## src/rtl/bitstream_feeder_pkg.sv

```systemverilog
// Shared types and constants for the JPEG scan bitstream feeder.
// Markers are matched on the byte that follows a 0xFF prefix.
package bitstream_feeder_pkg;

    localparam int unsigned IN_BUS_WIDTH = 32;

    typedef enum logic [2:0] {
        StIdle,
        StRun,
        StFfSeen,
        StFlush,
        StDone
    } feed_state_e;

    localparam logic [7:0] M_STUFF = 8'h00;
    localparam logic [7:0] M_FILL  = 8'hFF;
    localparam logic [7:0] M_EOI   = 8'hD9;
    localparam logic [7:0] M_RST0  = 8'hD0;
    localparam logic [7:0] M_RST7  = 8'hD7;

    function automatic logic is_rst_marker(input logic [7:0] b);
        return (b >= M_RST0) && (b <= M_RST7);
    endfunction

endpackage

```

## src/rtl/bitstream_feeder_word_fifo.sv

```systemverilog
// First-word-fall-through word FIFO; rdata shows the head entry whenever empty is low.
// DEPTH must be a power of two so the pointers wrap naturally.
module bitstream_feeder_word_fifo #(
    parameter int unsigned WIDTH = 32,
    parameter int unsigned DEPTH = 8
) (
    input  logic                       clk,
    input  logic                       rst,
    input  logic                       push,
    input  logic [WIDTH-1:0]           wdata,
    input  logic                       pop,
    output logic [WIDTH-1:0]           rdata,
    output logic [$clog2(DEPTH+1)-1:0] count,
    output logic                       full,
    output logic                       empty
);

    localparam int unsigned PtrW = (DEPTH > 1) ? $clog2(DEPTH) : 1;
    localparam int unsigned CntW = $clog2(DEPTH + 1);

    logic [WIDTH-1:0] mem_q [DEPTH];
    logic [PtrW-1:0]  wptr_q, rptr_q;
    logic [CntW-1:0]  count_q;

    always_ff @(posedge clk or posedge rst) begin
        if (rst) begin
            wptr_q  <= '0;
            rptr_q  <= '0;
            count_q <= '0;
        end else begin
            if (push) wptr_q <= wptr_q + PtrW'(1);
            if (pop)  rptr_q <= rptr_q + PtrW'(1);
            unique case ({push, pop})
                2'b10:   count_q <= count_q + CntW'(1);
                2'b01:   count_q <= count_q - CntW'(1);
                default: count_q <= count_q;
            endcase
        end
    end

    // Storage needs no reset: nothing is visible until a push has written it.
    always_ff @(posedge clk) begin
        if (push) mem_q[wptr_q] <= wdata;
    end

    assign rdata = mem_q[rptr_q];
    assign count = count_q;
    assign full  = (count_q == CntW'(DEPTH));
    assign empty = (count_q == '0);

endmodule

```

## src/rtl/bitstream_feeder.sv

```systemverilog
// JPEG scan byte stream to entropy-decoder word feeder: unstuffs 0xFF00, strips RSTn,
// stops at EOI, and packs bytes MSB-first into BUS_W words behind a FWFT FIFO.
module bitstream_feeder
    import bitstream_feeder_pkg::*;
#(
    parameter int unsigned BUS_W      = IN_BUS_WIDTH,
    parameter int unsigned FIFO_DEPTH = 8
) (
    input  logic             clk,
    input  logic             rst,
    input  logic             start,
    input  logic [7:0]       s_byte,
    input  logic             s_valid,
    output logic             s_ready,
    input  logic             request,
    output logic [BUS_W-1:0] data_in,
    output logic             valid_in,
    output logic             done,
    output logic             marker_err
);

    localparam int unsigned Lanes    = BUS_W / 8;
    localparam int unsigned CntW     = (Lanes > 1) ? $clog2(Lanes) : 1;
    localparam int unsigned FifoCntW = $clog2(FIFO_DEPTH + 1);

    feed_state_e      state_q;
    logic [BUS_W-1:0] pack_q;
    logic [CntW-1:0]  pack_cnt_q;
    logic             marker_err_q;

    logic                accept, emit, last_lane, pad_push, push, pop;
    logic [7:0]          emit_byte;
    logic [BUS_W-1:0]    lane_word, pad_word, push_word, fifo_rdata;
    logic [FifoCntW-1:0] fifo_count;
    logic                fifo_full, fifo_empty;

    assign s_ready = ((state_q == StRun) || (state_q == StFfSeen)) &&
                     (fifo_count < FifoCntW'(FIFO_DEPTH));

    always_comb begin
        accept    = s_valid && s_ready;
        emit      = accept && (((state_q == StRun) && (s_byte != M_FILL)) ||
                               ((state_q == StFfSeen) && (s_byte == M_STUFF)));
        emit_byte = (state_q == StRun) ? s_byte : M_FILL;
        last_lane = (pack_cnt_q == CntW'(Lanes - 1));

        lane_word = pack_q;
        pad_word  = pack_q;
        for (int unsigned i = 0; i < Lanes; i++) begin
            if (pack_cnt_q == CntW'(i)) lane_word[BUS_W-1-8*i -: 8] = emit_byte;
            if (CntW'(i) >= pack_cnt_q) pad_word[BUS_W-1-8*i -: 8] = M_FILL;
        end

        // An empty packer never pads, so markers on a word boundary add no all-0xFF word.
        pad_push  = (pack_cnt_q != '0) &&
                    ((accept && (state_q == StFfSeen) && is_rst_marker(s_byte)) ||
                     ((state_q == StFlush) && !fifo_full));
        push      = (emit && last_lane) || pad_push;
        push_word = pad_push ? pad_word : lane_word;
        pop       = valid_in && request;
    end

    always_ff @(posedge clk or posedge rst) begin
        if (rst) begin
            state_q      <= StIdle;
            pack_q       <= '0;
            pack_cnt_q   <= '0;
            marker_err_q <= 1'b0;
        end else begin
            if (emit) begin
                pack_q     <= lane_word;
                pack_cnt_q <= last_lane ? '0 : pack_cnt_q + CntW'(1);
            end
            if (pad_push) pack_cnt_q <= '0;

            unique case (state_q)
                StIdle, StDone: begin
                    if (start) begin
                        state_q      <= StRun;
                        marker_err_q <= 1'b0;
                    end
                end
                StRun: begin
                    if (accept && (s_byte == M_FILL)) state_q <= StFfSeen;
                end
                StFfSeen: begin
                    if (accept) begin
                        if (s_byte == M_EOI) begin
                            state_q <= StFlush;
                        end else if (s_byte == M_FILL) begin
                            state_q <= StFfSeen;
                        end else begin
                            if ((s_byte != M_STUFF) && !is_rst_marker(s_byte)) begin
                                marker_err_q <= 1'b1;
                            end
                            state_q <= StRun;
                        end
                    end
                end
                StFlush: begin
                    if ((pack_cnt_q == '0) && fifo_empty) state_q <= StDone;
                end
                default: state_q <= StIdle;
            endcase
        end
    end

    bitstream_feeder_word_fifo #(
        .WIDTH(BUS_W),
        .DEPTH(FIFO_DEPTH)
    ) u_word_fifo (
        .clk  (clk),
        .rst  (rst),
        .push (push),
        .wdata(push_word),
        .pop  (pop),
        .rdata(fifo_rdata),
        .count(fifo_count),
        .full (fifo_full),
        .empty(fifo_empty)
    );

    assign valid_in   = !fifo_empty;
    assign data_in    = fifo_empty ? '0 : fifo_rdata;
    assign done       = (state_q == StDone);
    assign marker_err = marker_err_q;

endmodule

```

## config.mk

```make
export PLATFORM = ihp-sg13g2
export DESIGN_NAME = bitstream_feeder
export DESIGN_NICKNAME = d
export VERILOG_FILES = /design/src/rtl/bitstream_feeder_pkg.sv /design/src/rtl/bitstream_feeder_word_fifo.sv /design/src/rtl/bitstream_feeder.sv
export SDC_FILE = /design/constraint.sdc
export NUM_CORES = 1
export LEC_CHECK = 0
export CAP_MARGIN = 20
export CORE_AREA = 25 25 272 275
export CTS_CLUSTER_DIAMETER = 30
export DETAILED_ROUTE_END_ITERATION = 12
export DIE_AREA = 0 0 297 300
export DONT_BUFFER_PORTS = 1
export RECOVER_POWER = 50
export SYNTH_ARGS = -nofsm -noshare
export SYNTH_HDL_FRONTEND = slang
export SYNTH_SLANG_ARGS = --single-unit
```

## constraint.sdc

```tcl
create_clock -name clk -period 4.5 [get_ports clk]
set_input_delay 0.225 -clock clk [delete_from_list [all_inputs] [get_ports clk]]
set_output_delay 0.225 -clock clk [all_outputs]
set_load 0.05 [all_outputs]
```

==> impl_metrics.json, run 1 <==
{
  "drv_fanout": 1,
  "clkSinkCount": 304,
  "dpl.hpwl_um": 32800,
  "cap_violations": 0,
  "die-height_um": 300,
  "crit_path_start_kind": "flop",
  "routedWlPerCell_um": 30.4,
  "grt_pass1_vias": 9970,
  "cp_cell_sequence": "nand2b_1 -> nor2_1 -> a22oi_1 -> o21ai_1 -> buf_1 -> nand4_1 -> buf_1 -> buf_1 -> mux2_1",
  "dp_cells": 1349,
  "cts_hold_buf": 2,
  "leakage_nw": 1960,
  "cts_buffers": 105,
  "cts_root_buf": "buf_8",
  "path_max_fanout": 8,
  "grt_overflow_total": 0,
  "syn2layout_area_growth_pct": 24.4,
  "p_per_area_mw_per_mm2": 400,
  "drt_iter0_drc": 418,
  "via_count": 9032,
  "finalWirelength_um": 46500,
  "rsz0062_at_grt": "no",
  "viasPerCell": 5.90,
  "period_needed_ps": 2820,
  "wl_metal4_um": 588,
  "metal3_length_um": 21700,
  "grt_pass1_wl_um": 71800,
  "cts_setup_buffers": 0,
  "place_congestion": 0.487,
  "nFillCells": 3014,
  "skew_ps": 9.19,
  "insertion_delay_ps": 400,
  "synthTopCellsByArea": "dfrbpq_1, mux2_1, mux4_1",
  "dieArea_mm2": 0.0891,
  "yosysWarnings": 1,
  "yosys.area.top_type": "dfrbpq_1",
  "hold_viol": 0,
  "fp.coreArea_mm2": 0.0605,
  "cts_buffer_depth": 3,
  "fin_cells": 1530,
  "ys_ff_latch": 304,
  "final_util_pct": 55.7,
  "whs_ps": 51.1,
  "violations": "fanout limit",
  "yosysSeqAreaShare_pct": 55.0,
  "cts_tree": "built",
  "power_mw": 13.5,
  "status": "finished with violations",
  "drv_slew": 0,
  "arrival_ps": 3100,
  "hp-class": "input pin to flop",
  "ctsResizeCount": 0,
  "cp_common_cell": "buf_1",
  "grtUsageTotal_pct": 6.91,
  "min_period_over_period_pct": 62.7,
  "synthFlopType": "dfrbpq_1",
  "syn_area_mm2": 0.0271,
  "taps": 0,
  "critical_path_class": "flop to flop",
  "start_util_pct": 44.8,
  "fp.dieW_um": 297,
  "critical_path.max_stage_delay_ps": 520,
  "crit_required_ps": 4780,
  "dr.pass1.iters": 4,
  "fin_nets": 1471,
  "row_count": 65,
  "peakVddDrop_uv": 11400,
  "setup-violations-final": 0,
  "tightest_slew_ps": 594,
  "clkTransAtPathRegs_ps": 20,
  "ant_nets": 0,
  "relSlewSlack_pct": 76.3,
  "io_pins": 49,
  "antenna_found_initial": 0,
  "synth_top_area_share_pct": 55.0,
  "endpoint_kind": "flop",
  "grt_max_degree": 17,
  "h-tree-depth": 4,
  "slowest_stage": "nand4_1",
  "postSynthAreaPerCell_um2": 24.5,
  "drive_gt1_share_pct": 10.4,
  "clock.fmax_mhz": 354,
  "regArea_mm2": 0.0149,
  "numPortBuffers": 0,
  "r2r_slack_ps": 1680,
  "yosysUniqueCellTypes": 34,
  "wl_metal2_um": 24200,
  "syn_inst": 1104,
  "drc": 0,
  "fin_setup_tns_ps": 0,
  "multiInputGateArea_mm2": 0.0103,
  "n_antenna_cell": 0
}
==> Yosys cell counts, types with 12 or more instances <==
master      n
buf_8      24
buf_2      12
nand2b_1   43
dfrbpq_1  304
buf_16     13
nand2_1    86
inv_1      12
mux4_1     64
mux2_1    273
nor2_1     43
nand3_1    26
buf_1      62
a21oi_1    61
==> area by class of cell <==
class | count | area share, %
repair buffers | 107 | 2.36
clock inverters | 54 | 1.08
multi-input cells | 671 | 30.6
clock buffers | 125 | 16.0
flip-flops and latches | 304 | 44.2
inverters | 13 | 0.215
tie cells | 256 | 5.51
==> routing by layer <==
| metal | track usage, % | part of all wire, % | up-vias |
|---|---|---|---|
| Metal1 | - | - | 4759 |
| Metal3 | 11.6 | 47 | 81 |
| Metal2 | 16.5 | 52 | 4192 |
| Metal5 | 0 | 0 | - |
| Metal4 | 0 | 1.3 | 0 |
==> worst max-delay path: cells and delay by family (launching register included) <==
kind | cells | cell delay (ps)
buffers and inverters | 3 | 860
AOI/OAI and AO/OA | 2 | 570
muxes | 1 | 180
and+or+nand+nor | 3 | 840
DFF | 1 | 250
==> worst paths after layout <==
check	to	cells after the start	from
worst max-delay path	u_word_fifo.mem_q[2][17]	9	state_q[0]
worst min-delay path	u_word_fifo.count[0]	3	request
worst max register to register	u_word_fifo.mem_q[2][17]	9	state_q[0]
worst min register to register	pack_q[8]	2	pack_q[8]
max in group asynchronous	pack_q[7]	5	rst
min in group asynchronous	state_q[2]	1	rst
==> placed cells by master, fill, tap and decap left out, types with 26 or more instances in the layout <==
cell type,synthesis,final
mux2_1,273,273
nor2_1,43,44
inv_1,12,36
buf_1,62,105
nand2_1,86,86
mux4_1,64,64
a21oi_1,61,61
tiehi,1,256
nand2b_1,43,43
buf_16,13,113
dfrbpq_1,304,304
inv_2,1,27
nand3_1,26,26
==> registers in the layout (all words and copies together) (netlist names) <==
signal and count:
u_word_fifo.wptr_q 3, u_word_fifo.rptr_q 3, u_word_fifo.mem_q 256, pack_q 32
state_q 3, marker_err 1, pack_cnt_q 2, u_word_fifo.count 4
==> per-stage QoR <==
| step | cell area, µm² | setup WS, ps |
|---|---|---|
| 4_1_cts | 33700 | 1670 |
| 3_3_place_gp | 27900 | 1820 |
| 6_report | 33700 | 1680 |
| 2_1_floorplan | 29000 | 2900 |
| 5_1_grt | 33700 | 1410 |
| 3_5_place_dp | 27900 | 1710 |
==> where the power goes <==
part	total [mW]	internal [mW]	switching [mW]
combinational	2.97	1.42	1.54
sequential	5.33	4.97	0.357
clock	5.19	3.87	1.31
==> kinds of logic (layout without fill, tap and decap cells) <==
| logic type | count (synthesis) | in the layout | synth area share [%] |
|---|---|---|---|
| AO/OA/AOI/OAI | 81 | 81 | 2.79 |
| XOR/XNOR | 11 | 11 | 0.589 |
| buffers and inverters | 128 | 299 | 6.81 |
| flip-flops | 304 | 304 | 55.0 |
| multiplexers | 337 | 337 | 27.3 |
| other | 1 | 256 | 0.0268 |
| AND/OR/NAND/NOR | 242 | 242 | 7.56 |
Note: power is estimated with default switching activity, not from simulation.
==> run 2, diff against run 1 <==
Clock period 4.5 ns to 2.4 ns, I/O delays scaled along.
==> run 2 against run 1 <==
The flow still finishes with violations (fanout limit). Critical path type unchanged. Maximum frequency grew 32%. Register-to-register slack lost 1400 ps. Sequential power grew 88%. Non-clock buffer count grew 44. Largest cell class unchanged. Critical endpoint is now u_word_fifo.mem_q[6][17]. Cell area grew 1.1%.
==> impl_metrics.json, run 2 (synthesis gave the netlist of run 1 again) <==
{
  "wl_metal2_um": 24500,
  "drv_fanout": 1,
  "grt_pass1_vias": 9925,
  "syn2layout_area_growth_pct": 25.8,
  "p_per_area_mw_per_mm2": 741,
  "numPortBuffers": 0,
  "drv_slew": 0,
  "stdcell_area_mm2": 0.0341,
  "path_max_fanout": 8,
  "relSlewSlack_pct": 76.3,
  "rsz0062_at_grt": "no",
  "h-tree-depth": 4,
  "clkSinkCount": 304,
  "period_needed_ps": 2140,
  "metal3_length_um": 22700,
  "start_util_pct": 44.8,
  "tightest_slew_ps": 594,
  "layout_common_cells": "dfrbpq_1, mux2_1, tiehi, buf_1, buf_16",
  "ff2ff_path_depth": 9,
  "status": "finished with violations",
  "clock.fmax_mhz": 467,
  "drt_iter0_drc": 381,
  "viasPerCell": 5.79,
  "hold_viol": 0,
  "ant_nets": 0,
  "p_clk_share_pct": 37.8,
  "arrival_ps": 2430,
  "hp-class": "input pin to flop",
  "cts_buffers": 103,
  "ctsResizeCount": 0,
  "grt_max_degree": 17,
  "cts_tree": "built",
  "finalWirelength_um": 47600,
  "crit_required_ps": 2690,
  "dpl.hpwl_um": 34100,
  "setup-violations-final": 0,
  "r2r_slack_ps": 260,
  "peakVddDrop_uv": 8150,
  "hold_depth": 3,
  "drc": 0,
  "top_register": "u_word_fifo.mem_q",
  "violations": "fanout limit",
  "final_common_cell": "dfrbpq_1",
  "clkTransAtPathRegs_ps": 20,
  "endpoint_kind": "flop",
  "leakage_nw": 1950,
  "routedWlPerCell_um": 30.4,
  "p_int_mw": 19.2,
  "seq_power_share_pct": 39.7,
  "cts_root_buf": "buf_8",
  "place_congestion": 0.486,
  "fin_setup_tns_ps": 0,
  "pwr-share-comb_pct": 22.6,
  "cts_setup_buffers": 0,
  "power_mw": 25.3,
  "insertion_delay_ps": 410,
  "die-height_um": 300,
  "dr.pass1.iters": 4,
  "cts_hold_buf": 12,
  "largest_register_ffs": 256,
  "power.net_switching_mw": 6.04,
  "n_antenna_cell": 0,
  "skew_ps": 7.80,
  "swShare_pct": 23.9,
  "row_count": 65,
  "crit_path_start_kind": "flop",
  "grtUsageTotal_pct": 7.04,
  "antenna_found_initial": 0,
  "hold_path_end": "pack_cnt_q[1]",
  "r2r_start": "state_q[0]",
  "fp.dieW_um": 297,
  "via_count": 9078,
  "wl_metal4_um": 397,
  "grt_pass1_wl_um": 72400,
  "grt_overflow_total": 0,
  "hold_start": "s_byte[3]",
  "critical_path_class": "flop to flop",
  "min_period_over_period_pct": 89.2,
  "taps": 0,
  "final_util_pct": 56.4,
  "dieArea_mm2": 0.0891,
  "cts_buffer_depth": 3,
  "drive_gt1_share_pct": 11.0,
  "dpl-instance-area_mm2": 0.0283,
  "fp.coreArea_mm2": 0.0605,
  "cap_violations": 0,
  "reg2reg_to": "u_word_fifo.mem_q[6][17]",
  "fin_nets": 1513,
  "io_pins": 49
}
[run 2: changes by cell type in the layout (fill, tap and decap cells not counted)]
cell           before  now
buf_1             105  121
dlygate4sd3_1       2   12
buf_16            113  112
inv_2              27   26
buf_2               0   11
inv_1              36   33
inv_4               4    5
buf_4               0    4
[run 2: through the flow]
step	setup WS [ps]	instances	hold WS (ps)
detailed placement	286	1383	220
floorplan	902	1359	199
CTS	182	1567	13.5
global route	51.2	1567	40.2
global placement	386	1383	206
finish	259	1567	47.3
[run 2: power groups by stage]
stage / clock [mW] / sequential, mW / combinational (mW)
final: 9.54 / 10.0 / 5.70
after global routing: 9.83 / 10.2 / 6.20
after CTS: 9.58 / 10.0 / 5.80
after detailed placement: 0 / 10.1 / 5.73
after global placement: 0 / 10.0 / 5.66
after floorplan: 0 / 9.75 / 4.79
[run 2: cell type report]
| type | instances | area (µm²) |
|---|---|---|
| fill | 2964 | 26400 |
| tie | 256 | 1860 |
| timing repair buffer | 151 | 1300 |
| multi-input combinational | 671 | 10300 |
| clock buffer | 121 | 5290 |
| inverter | 13 | 72.6 |
| sequential | 304 | 14900 |
| clock inverter | 51 | 350 |
[run 2: per-layer routing]
metal	vias to the layer above	part of all wire, %	global-route usage (%)
Metal1	4832	-	-
Metal2	4156	51	16.4
Metal3	90	48	12.1
Metal4	0	0.83	0
Metal5	-	0	0
[run 2: worst max path at each step]
stage | start | end | slack (ps) | depth (start not counted)
floorplan | state_q[0] | u_word_fifo.mem_q[6][24] | 900 | 11
global placement | state_q[2] | u_word_fifo.mem_q[6][16] | 390 | 9
detailed placement | state_q[0] | u_word_fifo.mem_q[6][19] | 290 | 9
CTS | u_word_fifo.rptr_q[0] | data_in[13] | 180 | 5
global route | state_q[0] | u_word_fifo.mem_q[6][19] | 50 | 9
finish | state_q[0] | u_word_fifo.mem_q[6][17] | 260 | 9
[run 2: worst max-delay path, stage by stage, from the launching register on]
cell      delay [ps]
dfrbpq_1         260
xnor2_1          120
nand3b_1         140
or2_1            130
o21ai_1          340
buf_1            210
nand4_1          220
buf_1            210
buf_1            220
mux2_1           170
==> run 3, diff against run 2 <==
Settings changed: HOLD_SLACK_MARGIN set to 0.05.
==> run 3 against run 2 <==
Critical path type is now input pin to flop. The run still ends with fanout limit unresolved. Register-to-register slack gained 130 ps. Sequential power is essentially flat. Worst setup slack lost 5.0 ps. First-iteration DRC count grew 4.5%. Routed wire length is essentially flat. Count of clock-buffer cells in the layout is the same. Clock power is essentially flat. Maximum frequency shrank 0.23%. Critical endpoint unchanged. Hold slack gained 54 ps. Sequential cell count is the same. Sequential share of layout area shrank 0.060 points.
==> impl_metrics.json, run 3 (synthesis gave the netlist of run 1 again) <==
{
  "dr.pass1.iters": 4,
  "fin_cells": 1571,
  "rsz0062_at_grt": "no",
  "setup-violations-final": 0,
  "clkSinkCount": 304,
  "min_period_over_period_pct": 89.4,
  "crit_buf_inv": 6,
  "io_pins": 49,
  "fin_ws_ps": 254,
  "ant_nets": 0,
  "final_common_cell": "dfrbpq_1",
  "layout_common_cells": "dfrbpq_1, mux2_1, tiehi, buf_1, buf_16",
  "antenna_found_initial": 0,
  "drt_iter0_drc": 398,
  "fp.dieW_um": 297,
  "wl_metal4_um": 473,
  "critical_path_class": "input pin to flop",
  "grt_overflow_total": 0,
  "drc": 0,
  "crit_path_start_kind": "input pin",
  "grt_max_degree": 17,
  "leakage_nw": 1950,
  "top_register": "u_word_fifo.mem_q",
  "row_count": 65,
  "place_ws_ps": 286,
  "final_util_pct": 56.4,
  "hold_depth": 5,
  "cap_violations": 0,
  "dp_cells": 1383,
  "clkTransAtPathRegs_ps": 20,
  "dieArea_mm2": 0.0891,
  "cts_buffer_depth": 3,
  "routedWlPerCell_um": 30.3,
  "grt_pass1_wl_um": 72400,
  "slowest_stage": "dlygate4sd3_1",
  "numPortBuffers": 0,
  "viasPerCell": 5.79,
  "wl_metal2_um": 24400,
  "clock.fmax_mhz": 466,
  "reg2reg_to": "u_word_fifo.mem_q[6][17]",
  "die-height_um": 300,
  "drv_slew": 0,
  "crit_family": "buffers and inverters",
  "endpoint_kind": "flop",
  "drive_gt1_share_pct": 10.9,
  "hp-class": "input pin to flop",
  "p_per_area_mw_per_mm2": 740,
  "cp_common_cell": "buf_1",
  "grtUsageTotal_pct": 7.04,
  "arrival_ps": 2430,
  "syn2layout_area_growth_pct": 26.0,
  "insertion_delay_ps": 410,
  "hold_viol": 0,
  "cp_cell_sequence": "dlygate4sd3_1 -> nand4_1 -> dlygate4sd3_1 -> or2_1 -> a22oi_1 -> o21ai_1 -> buf_1 -> buf_1 -> nand4_1 -> buf_1 -> buf_1 -> mux2_1",
  "via_count": 9093,
  "r2r_slack_ps": 390,
  "place_congestion": 0.486,
  "fin_setup_tns_ps": 0,
  "cts_root_buf": "buf_8",
  "grt_pass1_vias": 9928,
  "status": "finished with violations",
  "cts_tree": "built",
  "dpl-instance-area_mm2": 0.0283,
  "path_max_fanout": 8,
  "peakVddDrop_uv": 8420,
  "ctsResizeCount": 0,
  "largest_register_ffs": 256,
  "start_util_pct": 44.8,
  "ff2ff_path_depth": 10,
  "fin_nets": 1517,
  "tightest_slew_ps": 601,
  "finalWirelength_um": 47600,
  "critical_path.max_stage_delay_ps": 410,
  "crit_required_ps": 2680,
  "drv_fanout": 1,
  "relSlewSlack_pct": 76.0,
  "fp.coreArea_mm2": 0.0605,
  "skew_ps": 7.58,
  "h-tree-depth": 4,
  "hold_start": "s_byte[3]",
  "period_needed_ps": 2150,
  "stdcell_area_mm2": 0.0341,
  "violations": "fanout limit",
  "n_antenna_cell": 0,
  "hold_path_end": "state_q[1]",
  "metal3_length_um": 22700,
  "r2r_start": "state_q[2]",
  "cts_buffers": 103,
  "taps": 0,
  "dpl.hpwl_um": 34100
}
## run 3: worst min-delay path, stage by stage
cell,delay (ps)
inv_1,40
nor3_1,60
nor3_1,100
nor3_1,70
a21o_1,80
## run 3: metal layers
metal | part of all wire [%] | vias up | track usage (%)
Metal1 | - | 4835 | -
Metal2 | 51 | 4176 | 16.4
Metal3 | 48 | 82 | 12.2
Metal4 | 0.99 | 0 | 0
Metal5 | 0 | - | 0
## run 3: worst max-delay path by stage
stage	startpoint	to	slack, ps	depth (start not counted)
after floorplan	state_q[0]	u_word_fifo.mem_q[6][24]	900	11
after global placement	state_q[2]	u_word_fifo.mem_q[6][16]	390	9
after detailed placement	state_q[0]	u_word_fifo.mem_q[6][19]	290	9
after CTS	s_byte[5]	u_word_fifo.mem_q[6][17]	150	11
after global routing	s_byte[5]	u_word_fifo.mem_q[1][24]	100	11
final	s_byte[5]	u_word_fifo.mem_q[6][17]	250	12
## run 3: metrics by stage
| stage | hold WS (ps) | power (mW) |
|---|---|---|
| 2_1_floorplan | 199 | 14.5 |
| 3_3_place_gp | 206 | 15.7 |
| 3_5_place_dp | 220 | 15.8 |
| 4_1_cts | 62.8 | 25.4 |
| 5_1_grt | 69.2 | 26.2 |
| 6_report | 101 | 25.3 |
## run 3: area by class of cell
cell class	instances	area (µm²)
Clock inverter	51	350
Fill cell	2958	26400
Inverter	13	72.6
Timing Repair Buffer	155	1350
Tie cell	256	1860
Clock buffer	121	5290
Sequential cell	304	14900
Multi-Input combinational cell	671	10300
## run 3: report_power, final
group	internal (mW)	total [mW]	switching, mW
combinational	2.79	5.70	2.92
sequential	9.33	10.0	0.704
clock	7.11	9.54	2.43
## run 3: what timing repair did
item | 4_1_cts | 5_1_grt
endpoints found under the setup margin | 0 | 8
hold endpoints to repair | 30 | 0
hold buffers | 14 | 0
setup buffers | 0 | 2
